`config.mk`:
```
export PLATFORM = asap7
export DESIGN_NAME = gbt_frame_switch
export DESIGN_NICKNAME = d
export VERILOG_FILES = /design/src/rtl/MCPkg.sv /design/src/rtl/gbt_count_checker.sv /design/src/rtl/gbt_frame_switch.sv
export SDC_FILE = /design/constraint.sdc
export NUM_CORES = 1
export LEC_CHECK = 0
export BUFFER_PORTS_ARGS = -buffer_cell BUFx2_ASAP7_75t_R
export CORE_ASPECT_RATIO = 0.75
export CORE_MARGIN = 1
export CORE_UTILIZATION = 52
export CORNER = TC
export CTS_CLUSTER_DIAMETER = 30
export DETAILED_ROUTE_END_ITERATION = 16
export PLACE_DENSITY = 0.83
export SYNTH_ARGS = -nofsm -noshare
export SYNTH_HDL_FRONTEND = slang
export SYNTH_HIERARCHICAL = 1
export SYNTH_MINIMUM_KEEP_SIZE = 0
export SYNTH_SLANG_ARGS = --single-unit
export TNS_END_PERCENT = 5
```
`constraint.sdc`:
```
# times in ps, capacitances in fF
create_clock -name ClkRs_ix -period 480 [get_ports ClkRs_ix]
set_input_delay 144 -clock ClkRs_ix [delete_from_list [all_inputs] [get_ports ClkRs_ix]]
set_output_delay 144 -clock ClkRs_ix [all_outputs]
set_load 1 [all_outputs]
```
`src/rtl/MCPkg.sv`:
```
// Shared types and constants for the GBT frame switch.
//   ckrs_t       : clock / synchronous active-high reset bundle
//   t_sfp_stream : 84-bit GBT frame {ic[1:0], sc[1:0], data_b80[79:0]}
//   t_gbt_mode   : TX source mode (OFF, LOOP, USER, COUNT)
package MCPkg;

  typedef struct packed {
    logic clk;
    logic reset;
  } ckrs_t;

  typedef struct packed {
    logic [1:0]  ic;
    logic [1:0]  sc;
    logic [79:0] data_b80;
  } t_sfp_stream;

  typedef enum logic [1:0] {
    GBT_OFF   = 2'd0,
    GBT_LOOP  = 2'd1,
    GBT_USER  = 2'd2,
    GBT_COUNT = 2'd3
  } t_gbt_mode;

  typedef enum logic {
    SW_RUN,
    SW_DRAIN
  } t_sw_state;

  typedef enum logic {
    CHK_UNLOCKED,
    CHK_LOCKED
  } t_chk_state;

  // Header word of a counter-pattern frame.
  localparam logic [15:0] GBT_CNT_HDR = 16'hBC5A;
  // Consecutive matches to lock, and consecutive mismatches to unlock.
  localparam int CHK_THRESH = 4;

endpackage

```
`src/rtl/gbt_count_checker.sv`:
```
// Counter-pattern checker for received GBT frames.
//   clk, reset : clock, synchronous active-high reset
//   en         : checker runs only while high; low forces UNLOCKED
//   data       : received data_b80 {hdr[15:0], cnt[31:0], ~cnt[31:0]}
//   valid      : frame valid qualifier
//   clear      : zero the error counter (wins over an increment)
//   locked     : checker locked onto the counter sequence
//   errcnt     : saturating mismatch count while locked
module gbt_count_checker
  import MCPkg::*;
#(
  parameter int ERRCNT_W = 16
) (
  input  logic                clk,
  input  logic                reset,
  input  logic                en,
  input  logic [79:0]         data,
  input  logic                valid,
  input  logic                clear,
  output logic                locked,
  output logic [ERRCNT_W-1:0] errcnt
);

  localparam logic [2:0] RUN_LAST = 3'(CHK_THRESH - 1);

  t_chk_state  state, state_nxt;
  logic [31:0] exp_q, exp_nxt;
  logic [2:0]  run_q, run_nxt;   // match run when unlocked, miss run when locked
  logic [31:0] rcvd;
  logic        checkable, match, err_inc;

  assign rcvd      = data[63:32];
  assign checkable = valid && (data[79:64] == GBT_CNT_HDR) && (data[31:0] == ~rcvd);
  assign match     = (rcvd == exp_q);

  always_comb begin
    state_nxt = state;
    exp_nxt   = exp_q;
    run_nxt   = run_q;
    err_inc   = 1'b0;
    if (!en) begin
      state_nxt = CHK_UNLOCKED;
      run_nxt   = '0;
    end else if (checkable) begin
      // Every checkable frame resyncs the expectation to the frame seen.
      exp_nxt = rcvd + 32'd1;
      case (state)
        CHK_UNLOCKED: begin
          if (!match) begin
            run_nxt = '0;
          end else if (run_q == RUN_LAST) begin
            state_nxt = CHK_LOCKED;
            run_nxt   = '0;
          end else begin
            run_nxt = run_q + 3'd1;
          end
        end
        CHK_LOCKED: begin
          if (match) begin
            run_nxt = '0;
          end else begin
            err_inc = 1'b1;
            if (run_q == RUN_LAST) begin
              state_nxt = CHK_UNLOCKED;
              run_nxt   = '0;
            end else begin
              run_nxt = run_q + 3'd1;
            end
          end
        end
        default: state_nxt = CHK_UNLOCKED;
      endcase
    end
  end

  always_ff @(posedge clk) begin
    if (reset) begin
      state <= CHK_UNLOCKED;
      exp_q <= '0;
      run_q <= '0;
    end else begin
      state <= state_nxt;
      exp_q <= exp_nxt;
      run_q <= run_nxt;
    end
  end

  always_ff @(posedge clk) begin
    if (reset || clear) begin
      errcnt <= '0;
    end else if (err_inc && (errcnt != {ERRCNT_W{1'b1}})) begin
      errcnt <= errcnt + ERRCNT_W'(1);
    end
  end

  assign locked = (state == CHK_LOCKED);

endmodule

```
`src/rtl/gbt_frame_switch.sv`:
```
// GBT TX frame source switch with loopback, user channels and a counter
// pattern generator/checker. Mode changes pass through a one-cycle DRAIN
// that sends a zero frame before the new source takes over.
//   ClkRs_ix     : {clk, reset} bundle, synchronous active-high reset
//   rx_frame_i   : received GBT frame, rx_valid_i its ready flag
//   user_frame_i : NCHAN user TX sources, chan_sel_i picks one
//   mode_i/mode_req_i : requested mode and request strobe
//   mode_ack_o/mode_o : activation pulse and active mode
//   tx_frame_o   : frame to the GBT TX
//   user_frame_o/user_valid_o : RX frame/valid registered once
//   chk_clear_i/chk_locked_o/chk_errcnt_o : counter-pattern checker
module gbt_frame_switch
  import MCPkg::*;
#(
  parameter int NCHAN      = 4,
  parameter int LOOP_DELAY = 1,
  parameter int ERRCNT_W   = 16,
  localparam int CHW       = (NCHAN > 1) ? $clog2(NCHAN) : 1
) (
  input  ckrs_t                        ClkRs_ix,
  input  t_sfp_stream                  rx_frame_i,
  input  logic                         rx_valid_i,
  input  t_sfp_stream [NCHAN-1:0]      user_frame_i,
  input  logic [CHW-1:0]               chan_sel_i,
  input  t_gbt_mode                    mode_i,
  input  logic                         mode_req_i,
  output logic                         mode_ack_o,
  output t_gbt_mode                    mode_o,
  output t_sfp_stream                  tx_frame_o,
  output t_sfp_stream                  user_frame_o,
  output logic                         user_valid_o,
  input  logic                         chk_clear_i,
  output logic                         chk_locked_o,
  output logic [ERRCNT_W-1:0]          chk_errcnt_o
);

  logic clk, reset;
  assign clk   = ClkRs_ix.clk;
  assign reset = ClkRs_ix.reset;

  // ---------------- mode FSM ----------------
  t_sw_state      state, state_nxt;
  t_gbt_mode      mode_q, pend_mode;
  logic [CHW-1:0] pend_chan;
  logic           accept, drain_done;

  always_comb begin
    state_nxt  = state;
    accept     = 1'b0;
    drain_done = 1'b0;
    case (state)
      SW_RUN: begin
        if (mode_req_i) begin
          accept    = 1'b1;
          state_nxt = SW_DRAIN;
        end
      end
      SW_DRAIN: begin
        drain_done = 1'b1;
        state_nxt  = SW_RUN;
      end
      default: state_nxt = SW_RUN;
    endcase
  end

  always_ff @(posedge clk) begin
    if (reset) state <= SW_RUN;
    else       state <= state_nxt;
  end

  always_ff @(posedge clk) begin
    if (reset) begin
      mode_q     <= GBT_OFF;
      pend_mode  <= GBT_OFF;
      pend_chan  <= '0;
      mode_ack_o <= 1'b0;
    end else begin
      mode_ack_o <= drain_done;
      if (accept) begin
        pend_mode <= mode_i;
        pend_chan <= chan_sel_i;
      end
      if (drain_done) mode_q <= pend_mode;
    end
  end

  assign mode_o = mode_q;

  // ---------------- data paths ----------------
  // Loopback delay line runs in every mode so LOOP starts from real history.
  t_sfp_stream [LOOP_DELAY-1:0] dly;

  always_ff @(posedge clk) begin
    if (reset) begin
      dly <= '0;
    end else begin
      dly[0] <= rx_frame_i;
      for (int i = 1; i < LOOP_DELAY; i++) dly[i] <= dly[i-1];
    end
  end

  // pend_chan only moves on an accepted request, so it is already the new
  // channel during DRAIN and the user register is primed when USER starts.
  t_sfp_stream user_sel, user_q;

  always_comb begin
    user_sel = user_frame_i[0];
    for (int i = 1; i < NCHAN; i++) begin
      if (pend_chan == CHW'(i)) user_sel = user_frame_i[i];
    end
  end

  t_sfp_stream rx_q;
  logic        valid_q;
  logic [31:0] cnt_q;

  always_ff @(posedge clk) begin
    if (reset) begin
      user_q  <= '0;
      rx_q    <= '0;
      valid_q <= 1'b0;
      cnt_q   <= '0;
    end else begin
      user_q  <= user_sel;
      rx_q    <= rx_frame_i;
      valid_q <= rx_valid_i;
      // Restart on every mode activation so COUNT always begins at 0.
      cnt_q   <= drain_done ? 32'd0 : cnt_q + 32'd1;
    end
  end

  assign user_frame_o = rx_q;
  assign user_valid_o = valid_q && (mode_q == GBT_USER);

  always_comb begin
    tx_frame_o = '0;
    if (state == SW_RUN) begin
      case (mode_q)
        GBT_LOOP:  tx_frame_o = dly[LOOP_DELAY-1];
        GBT_USER:  tx_frame_o = user_q;
        GBT_COUNT: tx_frame_o.data_b80 = {GBT_CNT_HDR, cnt_q, ~cnt_q};
        default:   tx_frame_o = '0;
      endcase
    end
  end

  // ---------------- checker ----------------
  logic chk_en;
  assign chk_en = (mode_q == GBT_COUNT) && (state == SW_RUN);

  gbt_count_checker #(
    .ERRCNT_W(ERRCNT_W)
  ) u_chk (
    .clk    (clk),
    .reset  (reset),
    .en     (chk_en),
    .data   (rx_frame_i.data_b80),
    .valid  (rx_valid_i),
    .clear  (chk_clear_i),
    .locked (chk_locked_o),
    .errcnt (chk_errcnt_o)
  );

endmodule

```
`asap7_excerpts/config.mk`:
```
# From asap7/config.mk (excerpt)
# The design's config.mk overrides what is set with ?=.
export DONT_USE_CELLS          = *x1p*_ASAP7* *xp*_ASAP7*
export DONT_USE_CELLS          += SDF* ICG*
export IO_PLACER_H             ?= M4
export IO_PLACER_V             ?= M5
export PLACE_DENSITY ?= 0.60
export MIN_ROUTING_LAYER       ?= M2
export MIN_CLK_ROUTING_LAYER   ?= M4
export MAX_ROUTING_LAYER       ?= M7
```
`asap7_excerpts/tech.lef`:
```
# From asap7/lef/asap7_tech_1x_201209.lef (excerpt)
LAYER M2
  TYPE ROUTING ;
  DIRECTION HORIZONTAL ;
  WIDTH 0.018 ;
  PITCH 0.045 0.036 ;
END M2
LAYER M3
  TYPE ROUTING ;
  DIRECTION VERTICAL ;
  PITCH 0.036 ;
  WIDTH 0.018 ;
END M3
LAYER M4
  TYPE ROUTING ;
  DIRECTION HORIZONTAL ;
  PITCH 0.048 ;
  WIDTH 0.024 ;
END M4
LAYER M5
  TYPE ROUTING ;
  DIRECTION VERTICAL ;
  PITCH 0.048 ;
  WIDTH 0.024 ;
END M5
LAYER M6
  TYPE ROUTING ;
  DIRECTION HORIZONTAL ;
  PITCH 0.064 ;
  WIDTH 0.032 ;
END M6
LAYER M7
  TYPE ROUTING ;
  DIRECTION VERTICAL ;
  PITCH 0.064 ;
  WIDTH 0.032 ;
  TYPE ROUTING ;
  DIRECTION VERTICAL ;
END M7
# From asap7/lef/asap7sc7p5t_28_R_1x_220121a.lef (excerpt)
SITE asap7sc7p5t
  CLASS CORE ;
  SIZE 0.054 BY 0.270 ;
END asap7sc7p5t
```
`asap7_excerpts/setRC.tcl`:
```
# From asap7/setRC.tcl (excerpt)
# kohm/um and fF/um, for estimates until the routed wires are extracted.
set_layer_rc -layer M2 -resistance 4.62311E-02 -capacitance 1.84542E-01
set_layer_rc -layer M3 -resistance 3.63251E-02 -capacitance 1.53955E-01
set_layer_rc -layer M4 -resistance 2.03083E-02 -capacitance 1.89434E-01
set_layer_rc -layer M5 -resistance 1.93005E-02 -capacitance 1.71593E-01
set_layer_rc -layer M6 -resistance 1.18619E-02 -capacitance 1.76146E-01
set_layer_rc -layer M7 -resistance 1.25311E-02 -capacitance 1.47030E-01
set_wire_rc -signal -resistance 3.23151E-02 -capacitance 1.73323E-01
set_wire_rc -clock -resistance 5.13971E-02 -capacitance 1.44549E-01
```
`asap7_excerpts/cells.lib`:
```
/* Excerpt of the cell library that the flow read, with its values unchanged. It holds, for a
   selection of cell families, the type with the most instances after synthesis (run 1). It also
   covers part of the worst setup path after layout (run 1). Some of that path's arcs have their
   delay table, with only the index points near the path's slews and loads. Where several tables fit
   an arc's edges, the slowest sets its delay; tables that set no delay on this path are left out.
   The other tables are samples, cut to their first index points. Units and nominal conditions, the
   same in each file, are given once. Everything else is left out. */
/* asap7/lib/NLDM/asap7sc7p5t_INVBUF_RVT_TT_nldm_220122.lib.gz */
library (asap7sc7p5t_INVBUF_RVT_TT_nldm_211120) {
  delay_model : table_lookup;
  capacitive_load_unit (1,ff);
  leakage_power_unit : "1pW";
  time_unit : "1ps";
  voltage_unit : "1V";
  nom_temperature : 25;
  nom_voltage : 0.7;
  operating_conditions (PVT_0P7V_25C) {
    process : 1;
    temperature : 25;
    voltage : 0.7;
  }
  lu_table_template (delay_template_7x7_x1) {
    variable_1 : input_net_transition;
    variable_2 : total_output_net_capacitance;
  }
  cell (BUFx12f_ASAP7_75t_R) {
    area : 0.26244;
    pin (Y) {
      direction : output;
      function : "A";
      max_capacitance : 368.64;
      timing () {
        related_pin : "A";
        timing_sense : positive_unate;
        timing_type : combinational;
        cell_fall (delay_template_7x7_x1) {
          index_1 ("40, 80");
          index_2 ("46.08, 92.16");
          values ( \
            "41.1239, 54.4568", \
            "49.87, 63.2443" \
          );
        }
      }
    }
    pin (A) {
      direction : input;
      capacitance : 2.34288;
    }
  }
  cell (BUFx2_ASAP7_75t_R) {
    area : 0.0729;
    pin (Y) {
      direction : output;
      function : "A";
      max_capacitance : 92.16;
      timing () {
        related_pin : "A";
        timing_sense : positive_unate;
        timing_type : combinational;
        cell_rise (delay_template_7x7_x1) {
          index_1 ("10, 20");
          index_2 ("1.44, 2.88, 5.76");
          values ( \
            "18.9382, 22.2233, 28.3809", \
            "22.2077, 25.515, 31.5351" \
          );
        }
      }
    }
    pin (A) {
      direction : input;
      capacitance : 0.534279;
    }
  }
  cell (INVx1_ASAP7_75t_R) {
    area : 0.04374;
    leakage_power () {
      value : 51.1588;
    }
    pin (Y) {
      direction : output;
      function : "!A";
      max_capacitance : 46.08;
    }
    pin (A) {
      direction : input;
      capacitance : 0.619928;
    }
  }
}
/* asap7/lib/NLDM/asap7sc7p5t_OA_RVT_TT_nldm_211120.lib.gz */
library (asap7sc7p5t_OA_RVT_TT_nldm_211120) {
  lu_table_template (delay_template_7x7_x1) {
    variable_1 : input_net_transition;
    variable_2 : total_output_net_capacitance;
  }
  cell (OA211x2_ASAP7_75t_R) {
    area : 0.11664;
    leakage_power () {
      value : 158.446;
    }
    pin (Y) {
      direction : output;
      function : "(A1 * B * C) + (A2 * B * C)";
      max_capacitance : 92.16;
      timing () {
        related_pin : "B";
        timing_sense : positive_unate;
        timing_type : combinational;
        when : "(A1 * !A2 * C)";
        cell_rise (delay_template_7x7_x1) {
          index_1 ("20, 40");
          index_2 ("1.44, 2.88");
          values ( \
            "30.5514, 34.6914", \
            "35.2752, 39.3389" \
          );
        }
      }
    }
    pin (A1) {
      direction : input;
      capacitance : 0.488092;
    }
    pin (A2) {
      direction : input;
      capacitance : 0.516908;
    }
    pin (B) {
      direction : input;
      capacitance : 0.393812;
    }
    pin (C) {
      direction : input;
      capacitance : 0.404454;
    }
  }
  cell (OA21x2_ASAP7_75t_R) {
    area : 0.10206;
    pin (Y) {
      direction : output;
      function : "(A1 * B) + (A2 * B)";
      max_capacitance : 92.16;
      timing () {
        related_pin : "A1";
        timing_sense : positive_unate;
        timing_type : combinational;
        cell_rise (delay_template_7x7_x1) {
          index_1 ("10, 20, 40");
          index_2 ("1.44, 2.88, 5.76");
          values ( \
            "22.5516, 26.2269, 32.6024", \
            "25.8528, 29.4723, 35.859", \
            "31.4207, 35.1185, 41.488" \
          );
        }
      }
    }
    pin (A1) {
      direction : input;
      capacitance : 0.554684;
    }
    pin (A2) {
      direction : input;
      capacitance : 0.584891;
    }
    pin (B) {
      direction : input;
      capacitance : 0.572654;
    }
  }
}
/* asap7/lib/NLDM/asap7sc7p5t_SEQ_RVT_TT_nldm_220123.lib */
library (asap7sc7p5t_SEQ_RVT_TT_nldm_220123) {
  lu_table_template (delay_template_7x7) {
    variable_1 : input_net_transition;
    variable_2 : total_output_net_capacitance;
  }
  power_lut_template (passive_power_template_7x1) {
    variable_1 : input_transition_time;
  }
  cell (DFFHQNx1_ASAP7_75t_R) {
    area : 0.2916;
    leakage_power () {
      value : 229.737;
    }
    pin (QN) {
      direction : output;
      function : "IQN";
      max_capacitance : 46.08;
    }
    pin (CLK) {
      direction : input;
      capacitance : 0.474736;
      internal_power () {
        when : "(!D * !QN)";
        fall_power (passive_power_template_7x1) {
          index_1 ("5, 10");
          values ( \
            "0.573837, 0.570405" \
          );
        }
      }
    }
    pin (D) {
      direction : input;
      capacitance : 0.558822;
    }
    ff (IQN,IQNN) {
      clocked_on : "CLK";
      next_state : "!D";
    }
  }
  cell (DFFHQNx3_ASAP7_75t_R) {
    area : 0.32076;
    pin (QN) {
      direction : output;
      function : "IQN";
      max_capacitance : 92.16;
      timing () {
        related_pin : "CLK";
        timing_sense : non_unate;
        timing_type : rising_edge;
        cell_fall (delay_template_7x7) {
          index_1 ("5, 10, 20");
          index_2 ("2.88, 5.76, 11.52");
          values ( \
            "70.5697, 78.444, 90.3344", \
            "72.3184, 80.1993, 92.085", \
            "75.6469, 83.527, 95.4134" \
          );
        }
      }
    }
    pin (CLK) {
      direction : input;
      capacitance : 0.475262;
    }
    pin (D) {
      direction : input;
      capacitance : 0.55868;
    }
    ff (IQN,IQNN) {
      clocked_on : "CLK";
      next_state : "!D";
    }
  }
}
/* asap7/lib/NLDM/asap7sc7p5t_SIMPLE_RVT_TT_nldm_211120.lib.gz */
library (asap7sc7p5t_SIMPLE_RVT_TT_nldm_211120) {
  lu_table_template (delay_template_7x7_x1) {
    variable_1 : input_net_transition;
    variable_2 : total_output_net_capacitance;
  }
  cell (NAND2x1_ASAP7_75t_R) {
    area : 0.08748;
    pin (Y) {
      direction : output;
      function : "(!A) + (!B)";
      max_capacitance : 46.08;
      timing () {
        related_pin : "A";
        timing_sense : negative_unate;
        timing_type : combinational;
        cell_rise (delay_template_7x7_x1) {
          index_1 ("80, 160");
          index_2 ("0.72, 1.44, 2.88");
          values ( \
            "29.1912, 34.8475, 43.9521", \
            "40.4332, 48.1528, 60.5689" \
          );
        }
      }
    }
    pin (A) {
      direction : input;
      capacitance : 0.990183;
    }
    pin (B) {
      direction : input;
      capacitance : 0.990331;
    }
  }
}
```
# Use of the excerpt's cells after synthesis (run 1)
synth_cells_by_type:
  columns: ["lib_cell", "count", "total_area_um2"]
  rows:
  - ["INVx1", 324, 14.172]
  - ["OA211x2", 279, 32.543]
  - ["DFFHQNx1", 261, 76.108]
  - ["NAND2x1", 216, 18.896]
  - ["OA21x2", 171, 17.452]
  - ["BUFx2", 131, 9.550]
  - ["BUFx12f", 1, 0.262]
  - ["other types (36)", 505, 56.745]
  - ["all cells", 1888, 225.728]

# Cell delays on the worst setup path of the routed design (run 1)
# With extracted wires. A load is pins plus wire; the timer also models wire resistance, so a delay can differ from the table's value at that load.
layout_path_start:
  path_type: "register to output"
  launch_clock_arrival_ps: 81.8
layout_arcs:
  columns: ["lib_cell", "arc", "edges", "input_wire_delay_ps", "input_slew_ps", "load_cap_fF", "arc_delay_ps"]
  rows:
  - ["DFFHQNx3", "CLK -> QN", "rise -> fall", 0.0, 16.5, 8.56, 87.8]
  - ["BUFx12f", "A -> Y", "fall -> fall", 1.1, 48.3, 60.23, 31.9]
  - ["NAND2x1", "A -> Y", "fall -> rise", 35.8, 117.7, 1.25, 39.3]
  - ["OA211x2", "B -> Y", "rise -> rise", 0.2, 39.7, 1.18, 34.4]
  - ["OA21x2", "A1 -> Y", "rise -> rise", 0.2, 15.5, 0.55, 22.1]
  - ["BUFx2", "A -> Y", "rise -> rise", 0.0, 12.8, 1.34, 19.6]
layout_path_end:
  arrival_ps: 354.4
  t_required_ps: 336.0
  setup_slack_ps: -18.4

==> results.md, run 1 <==
- Status: finished, violations left
- Failing checks: hold timing, setup timing
- Total power: slightly below 0.004 W
- DPL Wire Length: 5.83 mm
- Initial core utilization: between 50% and 60%
- First-pass GRT wire length: approximately 11 mm
- Min-Delay Path Class: clock port to flop
- Crit end category: primary output
- Post-Synthesis Cells: between 1500 and 2000
- Final WL: about 7.6 mm
- Net Count, Synth: 2317
- Largest net degree at the start of global routing: 84
- Drt initial violations: about 490
- Vias in the first global route: between 20000 and 25000
- Post-CTS Hold Fix Bufs: 0
- Crit path DAT: between 300 and 400 ps
- Period utilization: 104%
- Final Instance Count excl. Fillers: about 2800
- Headroom to the max-slew limit: 36.3%
- Clock transition at path regs: 20 ps
- First-pass DRT Iterations: 5
- Placer Congestion: 0.640
- Ports: 618
- Number of diodes: 0
- PnR worst setup slack: -18.4 ps
- Max frequency: approximately 2 GHz
- All-layer global routing usage: approximately 17%
- Die footprint: 522 µm²
- DP Cell Count: between 2000 and 3000
- Final hold violations: 5
- Worst slew pin tran: approximately 200 ps
- Vias per cell: between 7 and 8
- Max Cap Violations: 0
- Die width: 26.1 µm
- Period minus WS final: approximately 500 ps
- I/O Buffers: between 600 and 700
- Share of layout cells above drive strength 1: 53.1%
- CTS tree: built
- Final slew viol count: 0
- Worst clock skew: between 8 and 9 ps
- VDD IR max: around 0.0047 V
- RSZ-0062 raised after global routing: true
- Required @ worst endpoint: between 300 and 400 ps
- Core Area: ~430 µm²
- Layout fillers: 2156
- Area growth, synth to finish: 30.8%
- Worst Setup Start Kind: flop
- Pwr per Cell Area: about 13000 nW/µm²
- Pre-CTS setup slack: -372 ps
- Die Ht: between 20 and 25 µm
- Per-cell routed wire length: between 2 and 3 µm
- Register area share after synthesis: 33.7%
- Mean post-synth cell area: between 0.1 and 0.15 µm²
- ANT nets after route: 0
- Number of nets in the layout: 3107
- Clock Latency Late Sink: around 86 ps
- FF+latch count, synth: between 200 and 300
- Total gr overflow: 0
- Critical path type: flop to primary output
- Via count: around 22000
- Synth warn: 33
- Post-Syn Area: roughly 230 µm²
- Static Leak: 272 nW
- Hold slack: -48.1 ps
- Synth unique cells: 43
- FP Rows: 66
- Max FO, Critical Path: between 70 and 80
- DRC viols: 0
- Final setup fails: 33
## through the flow
stage          area, µm²  util [%]  setup TNS [ps]
3_3_place_gp         269      62.7          -53427
6_report             295      68.9            -318
4_1_cts              294      68.8           -1.58
5_1_grt              295      68.9            -242
2_1_floorplan        226         -               0
3_5_place_dp         269      62.7          -53427
## registers in the layout, summed over array words and instances (netlist names)
signal        cells
user_frame_o     84
user_q           84
cnt_q            32
u_chk/exp_q      32
u_chk/errcnt     16
u_chk/run_q       3
mode_o            2
pend_chan         2
pend_mode         2
mode_ack_o        1
state             1
u_chk/locked      1
valid_q           1
## synth_stat cells
master      n  area (µm²)
OR2x2       9       0.787
AND4x2      5       0.583
OA22x2      5       0.729
AND3x2      3       0.306
OR4x2       4       0.467
NAND3x2     1       0.292
OR5x1       6       0.700
OR3x1      15        1.31
BUFx6f     11        1.60
OAI22x1    12        1.75
INVx2       1      0.0583
AND4x1     20        2.04
OA21x2    171        17.5
AOI21x1     7       0.816
BUFx2     131        9.55
AND5x1      8       0.933
AOI211x1   10        1.75
OAI21x1     6       0.700
AND5x2      5        1.46
AND2x2    110        9.62
NOR2x1     23        2.01
INVx1     324        14.2
AO31x2      1       0.233
NAND2x1   216        18.9
AND3x1     96        8.40
OA211x2   279        32.5
XNOR2x2    44        7.06
AO21x1     22        1.92
NOR3x1      6       0.962
BUFx12f     1       0.262
DFFHQNx1  261        76.1
XOR2x1      3       0.525
AOI221x1    1       0.204
XNOR2x1     2       0.350
OR2x4       1       0.117
OA31x2      1       0.219
BUFx3       3       0.262
XOR2x2     29        4.65
OR5x2       1       0.131
OR3x2       1       0.102
OR4x1      26        2.65
NAND3x1     1       0.160
AOI22x1     6       0.875
## cell usage in the layout, fill, tap and decap left out, types with 9 or more instances in the layout
cell type    n
AOI211x1    10
OAI22x1     12
XNOR2x2     44
OR3x1       15
OR4x1       26
DFFHQNx1   256
AND4x1      20
NAND2x1    213
NOR2x1      23
OA21x2     171
INVx3       11
BUFx16f     25
BUFx8       26
OA211x2    279
XOR2x2      29
BUFx6f       9
BUFx2      620
AND2x2     110
BUFx3       45
AO21x1      22
AND3x1      94
OR2x2        9
INVx1      531
## worst paths after layout
path	start	endpoint	slack [ps]	depth (start not counted)
max	mode_o[0]$_SDFFE_PP0P_	tx_frame_o[31]	-18	5
min reg2reg	u_chk/errcnt[8]$_SDFFE_PP0P_	u_chk/errcnt[8]$_SDFFE_PP0P_	57	1
min	ClkRs_ix[0]	u_chk/exp_q[11]$_SDFFE_PP0P_	-48	3
max reg2reg	u_chk/exp_q[29]$_SDFFE_PP0P_	u_chk/errcnt[4]$_SDFFE_PP0P_	94	7
## what timing repair did
| action | 4_1_cts | 5_1_grt |
|---|---|---|
| pin swaps | 2 | 2 |
| resized for setup | 11 | 10 |
| endpoints found under the setup margin | 55 | 50 |
| setup buffers | 2 | 1 |
| gates cloned | 0 | 1 |
## cells by family after synthesis
group                  count (synthesis)  synth area share, %
AO/OA/AOI/OAI                        521                 26.2
XOR/XNOR                              78                 5.57
buffers and inverters                471                 11.5
flip-flops                           261                 33.7
AND/OR/NAND/NOR                      557                 23.0
## cell type report
| cell class | count | area (µm²) | area share [%] |
|---|---|---|---|
| Timing Repair Buffer | 677 | 51.6 | 17.5 |
| Multi-Input combinational cell | 1156 | 124 | 42.0 |
| Clock inverter | 227 | 11.6 | 3.94 |
| Clock buffer | 58 | 13.7 | 4.63 |
| Sequential cell | 261 | 76.2 | 25.8 |
| Tap cell | 132 | 3.85 | 1.30 |
| Inverter | 323 | 14.2 | 4.81 |
## where the power goes
part	internal (W)	leakage, nW	switching, W
Sequential	0.00101	59.1	0.0000917
Clock	0.00113	66.1	0.000823
Combinational	0.000441	147	0.000481
## critical path: stages (launching register included)
cell	delay (ps)
DFFHQNx3	88
BUFx12f	32
NAND2x1	39
OA211x2	34
OA21x2	22
BUFx2	20
## layer usage
metal	wire [µm]	track usage, %	vias up
M4	1510	14.7	813
M2	2100	29.6	10600
M7	6	0.128	-
M6	3	0.0242	2
M3	3060	25.9	2507
M5	890	15.6	5
M1	-	-	7915
Power figures use the tool's default switching activity.
==> inputs of run 2 (changes only) <==
clock period = 505 ps   (was 480 ps; I/O delays follow)
==> run 2 against run 1 <==
Net effect:
- the flow finishes with violations (hold timing, slew limit, setup timing)
- first-iteration DRC count rose by 6.4%
- sequential power is 5% lower
- clock-buffer cell count grew 6
- critical endpoint is now tx_frame_o[47]
==> results.md, run 2 (synthesis gave the netlist of run 1 again) <==
- Status: finished, violations left (unchanged)
- Failing checks: hold timing, slew limit, setup timing (was hold timing, setup timing)
- ANT nets after route: 0 (unchanged)
- Critical path type: flop to primary output (unchanged)
- Wire length on M4: 1.42 mm (was 1.51 mm)
- Hold slack: -45.8 ps (was -48.1 ps)
- Final WL: 7.47 mm (was 7.58 mm)
- Placer Congestion: 0.643 (was 0.640)
- Worst clock skew: 7.73 ps (was 8.94 ps)
- Area growth, synth to finish: 29.8% (was 30.8%)
- FP Rows: 66 (unchanged)
- Vias per cell: 7.63 (was 7.70)
- Worst Setup Start Kind: flop (unchanged)
- Placed cell area: 267 µm² (was 269 µm²)
- Clock Latency Late Sink: 84 ps (was 86 ps)
- I/O Buffers: 616 (unchanged)
- Die footprint: 522 µm² (unchanged)
- Number of diodes: 0 (unchanged)
- Initial core utilization: 52.7% (unchanged)
- Max FO, Critical Path: 77 (was 71)
- Final hold violations: 5 (unchanged)
- Vias in the first global route: 23200 (was 23300)
- All-layer global routing usage: 16.7% (was 16.9%)
- Per-cell routed wire length: 2.66 µm (was 2.67 µm)
- Share of layout cells above drive strength 1: 52.5% (was 53.1%)
- Final setup fails: 16 (was 33)
- First-pass GRT wire length: 10.7 mm (was 10.8 mm)
- VDD IR max: 0.00417 V (was 0.00474 V)
- Static Leak: 268 nW (was 272 nW)
- DPL Wire Length: 5.76 mm (was 5.83 mm)
- CP max stage cell: DFFHQNx3 (unchanged)
- Crit end category: primary output (unchanged)
- Via count: 21500 (was 21800)
- Period minus WS final: 513 ps
- Largest net degree at the start of global routing: 169 (was 84)
- Total gr overflow: 0 (unchanged)
- Drt initial violations: 518 (was 487)
- Clock transition at path regs: 17 ps (was 20 ps)
- First-pass DRT Iterations: 4 (was 5)
- Commonest cells after routing, fill and taps aside: BUFx2 (622), INVx1 (532), OA211x2 (279) (was BUFx2 (620), INVx1 (531), OA211x2 (279))
- M2 Routed Length: 2.13 mm (was 2.10 mm)
- Period utilization: 102%
- RSZ-0062 raised after global routing: true (unchanged)
- Worst slew pin tran: 338 ps (was 204 ps)
- Cells along the critical path: BUFx16f, NAND2x1, OA211x2, OA21x2, BUFx2 (was BUFx12f, NAND2x1, OA211x2, OA21x2, BUFx2)
- Max Cap Violations: 0 (unchanged)
- Core Area: 428 µm² (unchanged)
- CTS tree: built (unchanged)
- Pre-CTS setup slack: -359 ps (was -372 ps)
- Worst Path Buf+Inv: 2 (unchanged)
- Min-Delay Path Class: clock port to flop (unchanged)
- Headroom to the max-slew limit: -5.51% (was 36.3%)
- M3 WL post-DR: 3.03 mm (was 3.06 mm)
- Delay-heaviest family, CP: flip-flops (unchanged)
- Pwr per Cell Area: 13000 nW/µm² (was 13500 nW/µm²)
- Slowest Stage Delay on Critical Path: 97 ps (was 88 ps)
- Commonest non-fill, non-tap cell in the layout: BUFx2 (unchanged)
- Die Ht: 20.0 µm (unchanged)
- DRC viols: 0 (unchanged)
- PnR worst setup slack: -8.42 ps (was -18.4 ps)
- Required @ worst endpoint: 354 ps (was 336 ps)
- Die width: 26.1 µm (unchanged)
- Number of nets in the layout: 3085 (was 3107)
- Crit path DAT: 362 ps (was 354 ps)
- Max frequency: roughly 2 GHz
- Final instance area: 293 µm² (was 295 µm²)
- Ports: 618 (unchanged)
- Final slew viol count: 28 (was 0)
==> run 2: stage by stage <==
step	cells	power (W)	utilization [%]	setup TNS, ps
6_report	2811	0.00380	68.4	-57.2
5_1_grt	2811	0.00393	68.4	-6.71
4_1_cts	2811	0.00378	68.4	0
3_5_place_dp	2529	0.00263	62.3	-50840
3_3_place_gp	2529	0.00262	62.3	-50839
2_1_floorplan	1888	0.00241	-	0
==> run 2: path summary, 6_finish.rpt <==
check / startpoint / end / slack, ps / cells past startpoint
max: mode_o[0]$_SDFFE_PP0P_ / tx_frame_o[47] / -8 / 5
min: ClkRs_ix[0] / u_chk/exp_q[11]$_SDFFE_PP0P_ / -46 / 3
max reg2reg: u_chk/exp_q[29]$_SDFFE_PP0P_ / u_chk/errcnt[4]$_SDFFE_PP0P_ / 118 / 7
min reg2reg: u_chk/errcnt[15]$_SDFFE_PP0P_ / u_chk/errcnt[15]$_SDFFE_PP0P_ / 58 / 1
==> run 2: worst register-to-register path: cells and delay by family, from the launching register on <==
family / cells / stage delay [ps]
XOR/XNOR: 1 / 40
AND/OR/NAND/NOR: 6 / 271
flip-flops: 1 / 61
==> run 2: routing by layer <==
metal	part of all wire (%)	track usage [%]
M2	29	29.2
M3	40	25.5
M4	19	14.4
M5	12	15.8
M6	0.013	0
M7	0	0
==> run 2: layout make-up <==
cell class / instances / area [µm²]
Clock inverter: 220 / 11.1
Clock buffer: 64 / 14.8
Tap cell: 132 / 3.85
Multi-Input combinational cell: 1156 / 124
Timing Repair Buffer: 655 / 49.1
Fill cell: 2149 / 135
Inverter: 323 / 14.2
Sequential cell: 261 / 76.2
==> run 2: power breakdown <==
group | switching (W) | total, W | internal, W | leakage [nW]
Combinational | 0.000458 | 0.000874 | 0.000415 | 142
Sequential | 0.0000789 | 0.00104 | 0.000960 | 59.1
Clock | 0.000774 | 0.00188 | 0.00111 | 67.2
Total | 0.00131 | 0.00380 | 0.00248 | 268
==> run 2: what timing repair did <==
item,CTS,global route
resized for setup,3,5
hold buffers,0,0
setup buffers,0,0
setup endpoints to repair,15,34
==> inputs of run 3 (changes only) <==
SETUP_SLACK_MARGIN = 2.0   (was unset)
==> run 3 against run 2 <==
Net effect:
- the flow finishes with violations (hold timing, slew limit)
- final cell count about the same
- cell area about the same
- first-iteration DRC count increased by 0.97%
- power hardly changed
- global-route usage is the same
- clock power hardly changed
- routed wire length barely moved
- non-clock buffer count grew 2
==> results.md, run 3 (synthesis gave the netlist of run 1 again) <==
- Status: finished, violations left (unchanged)
- Failing checks: hold timing, slew limit (was hold timing, slew limit, setup timing)
- Pwr per Cell Area: 13000 nW/µm² (about the same)
- Final slew viol count: 30 (was 28)
- Vias in the first global route: 23200 (unchanged)
- Crit end category: primary output (unchanged)
- Required @ worst endpoint: 354 ps (about the same)
- Clock Latency Late Sink: 84 ps (about the same)
- VDD IR max: 0.00418 V (was 0.00417 V)
- Core Area: 428 µm² (unchanged)
- Setup TNS: 0 ps (was -57.2 ps)
- Area growth, synth to finish: 29.8% (about the same)
- Vias per cell: 7.63 (about the same)
- Period minus WS final: 502 ps (was 513 ps)
- Total gr overflow: 0 (unchanged)
- Ports: 618 (unchanged)
- Placed cell area: 267 µm² (unchanged)
- Psw: 0.00131 W (about the same)
- Headroom to the max-slew limit: -4.23% (was -5.51%)
- Final setup fails: 0 (was 16)
- Number of nets in the layout: 3087 (was 3085)
- Number of diodes: 0 (unchanged)
- CTS tree: built (unchanged)
- FP Rows: 66 (unchanged)
- I/O Buffers: 616 (unchanged)
- Critical path type: flop to primary output (unchanged)
- Static Leak: 268 nW (about the same)
- Max Cap Violations: 0 (unchanged)
- Period utilization: 99.4% (was 102%)
- First-pass DRT Iterations: 4 (unchanged)
- Commonest cells after routing, fill and taps aside: BUFx2 (622), INVx1 (532), OA211x2 (279) (unchanged)
- Initial core utilization: 52.7% (unchanged)
- Die Ht: 20.0 µm (unchanged)
- Share of layout cells above drive strength 1: 52.5% (about the same)
- RSZ-0062 raised after global routing: true (unchanged)
- Largest net degree at the start of global routing: 169 (unchanged)
- Max frequency: 1.99 GHz (was 1.95 GHz)
- ANT nets after route: 0 (unchanged)
- Drt initial violations: 523 (was 518)
- Cell Int Power: 0.00248 W (about the same)
- Placer Congestion: 0.643 (unchanged)
- Commonest non-fill, non-tap cell in the layout: BUFx2 (unchanged)
- First-pass GRT wire length: 10.7 mm (unchanged)
- Clock Power Share: 49.6% (about the same)
- Wire length on M4: 1.44 mm (was 1.42 mm)
- Clock transition at path regs: 17 ps (about the same)
- DRC viols: 0 (unchanged)
- M3 WL post-DR: 3.02 mm (was 3.03 mm)
- M2 Routed Length: 2.12 mm (was 2.13 mm)
- Post-CTS Hold Fix Bufs: 0 (unchanged)
- Final hold violations: 5 (unchanged)
- Flop pwr share: 27.3% (was 27.4%)
- Per-cell routed wire length: 2.66 µm (about the same)
- Die footprint: 522 µm² (unchanged)
- Hold slack: -46.1 ps (was -45.8 ps)
- Comb pwr share: 23.1% (was 23.0%)
- Final instance area: 293 µm² (about the same)
- DPL Wire Length: 5.76 mm (unchanged)
- Worst Setup Start Kind: flop (unchanged)
- All-layer global routing usage: 16.7% (unchanged)
- Sw Share: 34.6% (about the same)
- Crit path DAT: 351 ps (was 362 ps)
- Worst slew pin tran: 334 ps (was 338 ps)
- Worst clock skew: 7.46 ps (was 7.73 ps)
- Die width: 26.1 µm (unchanged)
- Final WL: 7.47 mm (about the same)
- Max FO, Critical Path: 77 (unchanged)
- Min-Delay Path Class: clock port to flop (unchanged)
- Via count: 21500 (about the same)
-- run 3: changes by cell type in the layout (fill, tap and decap cells not counted) --
cell     before  now
NAND2x2       1    0
NAND2x1     215  216
BUFx16f      25   24
BUFx3        30   32
BUFx12f       0    1
-- run 3: cell type report --
| type | count | area, µm² |
|---|---|---|
| clock buffer | 64 | 14.8 |
| clock inverter | 220 | 11.1 |
| fill | 2154 | 135 |
| inverter | 323 | 14.2 |
| multi-input combinational | 1156 | 124 |
| sequential | 261 | 76.2 |
| tap | 132 | 3.85 |
| timing repair buffer | 657 | 49.2 |
-- run 3: power by group through the flow --
stage,clock network (W),registers (W),logic [W]
2_1_floorplan,0.000775,0.00105,0.000592
3_3_place_gp,0.000702,0.00106,0.000853
3_5_place_dp,0.000702,0.00106,0.000859
4_1_cts,0.00187,0.00104,0.000864
5_1_grt,0.00198,0.00104,0.000909
6_report,0.00188,0.00104,0.000875
-- run 3: path summary, 6_finish.rpt --
| kind | startpoint | depth (start not counted) | end | slack [ps] |
|---|---|---|---|---|
| worst min-delay path | ClkRs_ix[0] | 3 | u_chk/exp_q[11]$_SDFFE_PP0P_ | -46 |
| worst min register to register | u_chk/errcnt[15]$_SDFFE_PP0P_ | 1 | u_chk/errcnt[15]$_SDFFE_PP0P_ | 58 |
| worst max-delay path | mode_o[0]$_SDFFE_PP0P_ | 5 | tx_frame_o[47] | 3 |
| worst max register to register | u_chk/exp_q[29]$_SDFFE_PP0P_ | 7 | u_chk/errcnt[10]$_SDFFE_PP0P_ | 117 |
-- run 3: through the flow --
step                worst slack (ps)  cells  total power [W]  hold slack, ps  util [%]
finish                          2.90   2813          0.00380           -46.1      68.4
detailed placement              -359   2529          0.00263           -4.50      62.3
global route                   0.372   2813          0.00393           -47.6      68.4
CTS                             5.35   2811          0.00378           -47.1      68.4
floorplan                       45.2   1888          0.00241           -4.50         -
global placement                -359   2529          0.00262           -4.50      62.3
-- run 3: what timing repair did --
action | 4_1_cts | 5_1_grt
pin swaps | 0 | 0
setup buffers | 0 | 2
setup endpoints to repair | 44 | 42
resized for setup | 3 | 3
-- run 3: metal layers --
layer	vias up	GRT usage [%]	part of all wire, %
M7	-	0	0
M6	0	0	0.027
M5	2	15.8	12
M4	787	14.4	19
M3	2409	25.5	40
M2	10400	29.2	28
M1	7875	-	-
-- run 3: critical path, stage by stage (launching register included) --
cell and delay [ps]:
DFFHQNx3 91, BUFx12f 38, NAND2x1 32, OA211x2 32
OA21x2 23, BUFx2 20
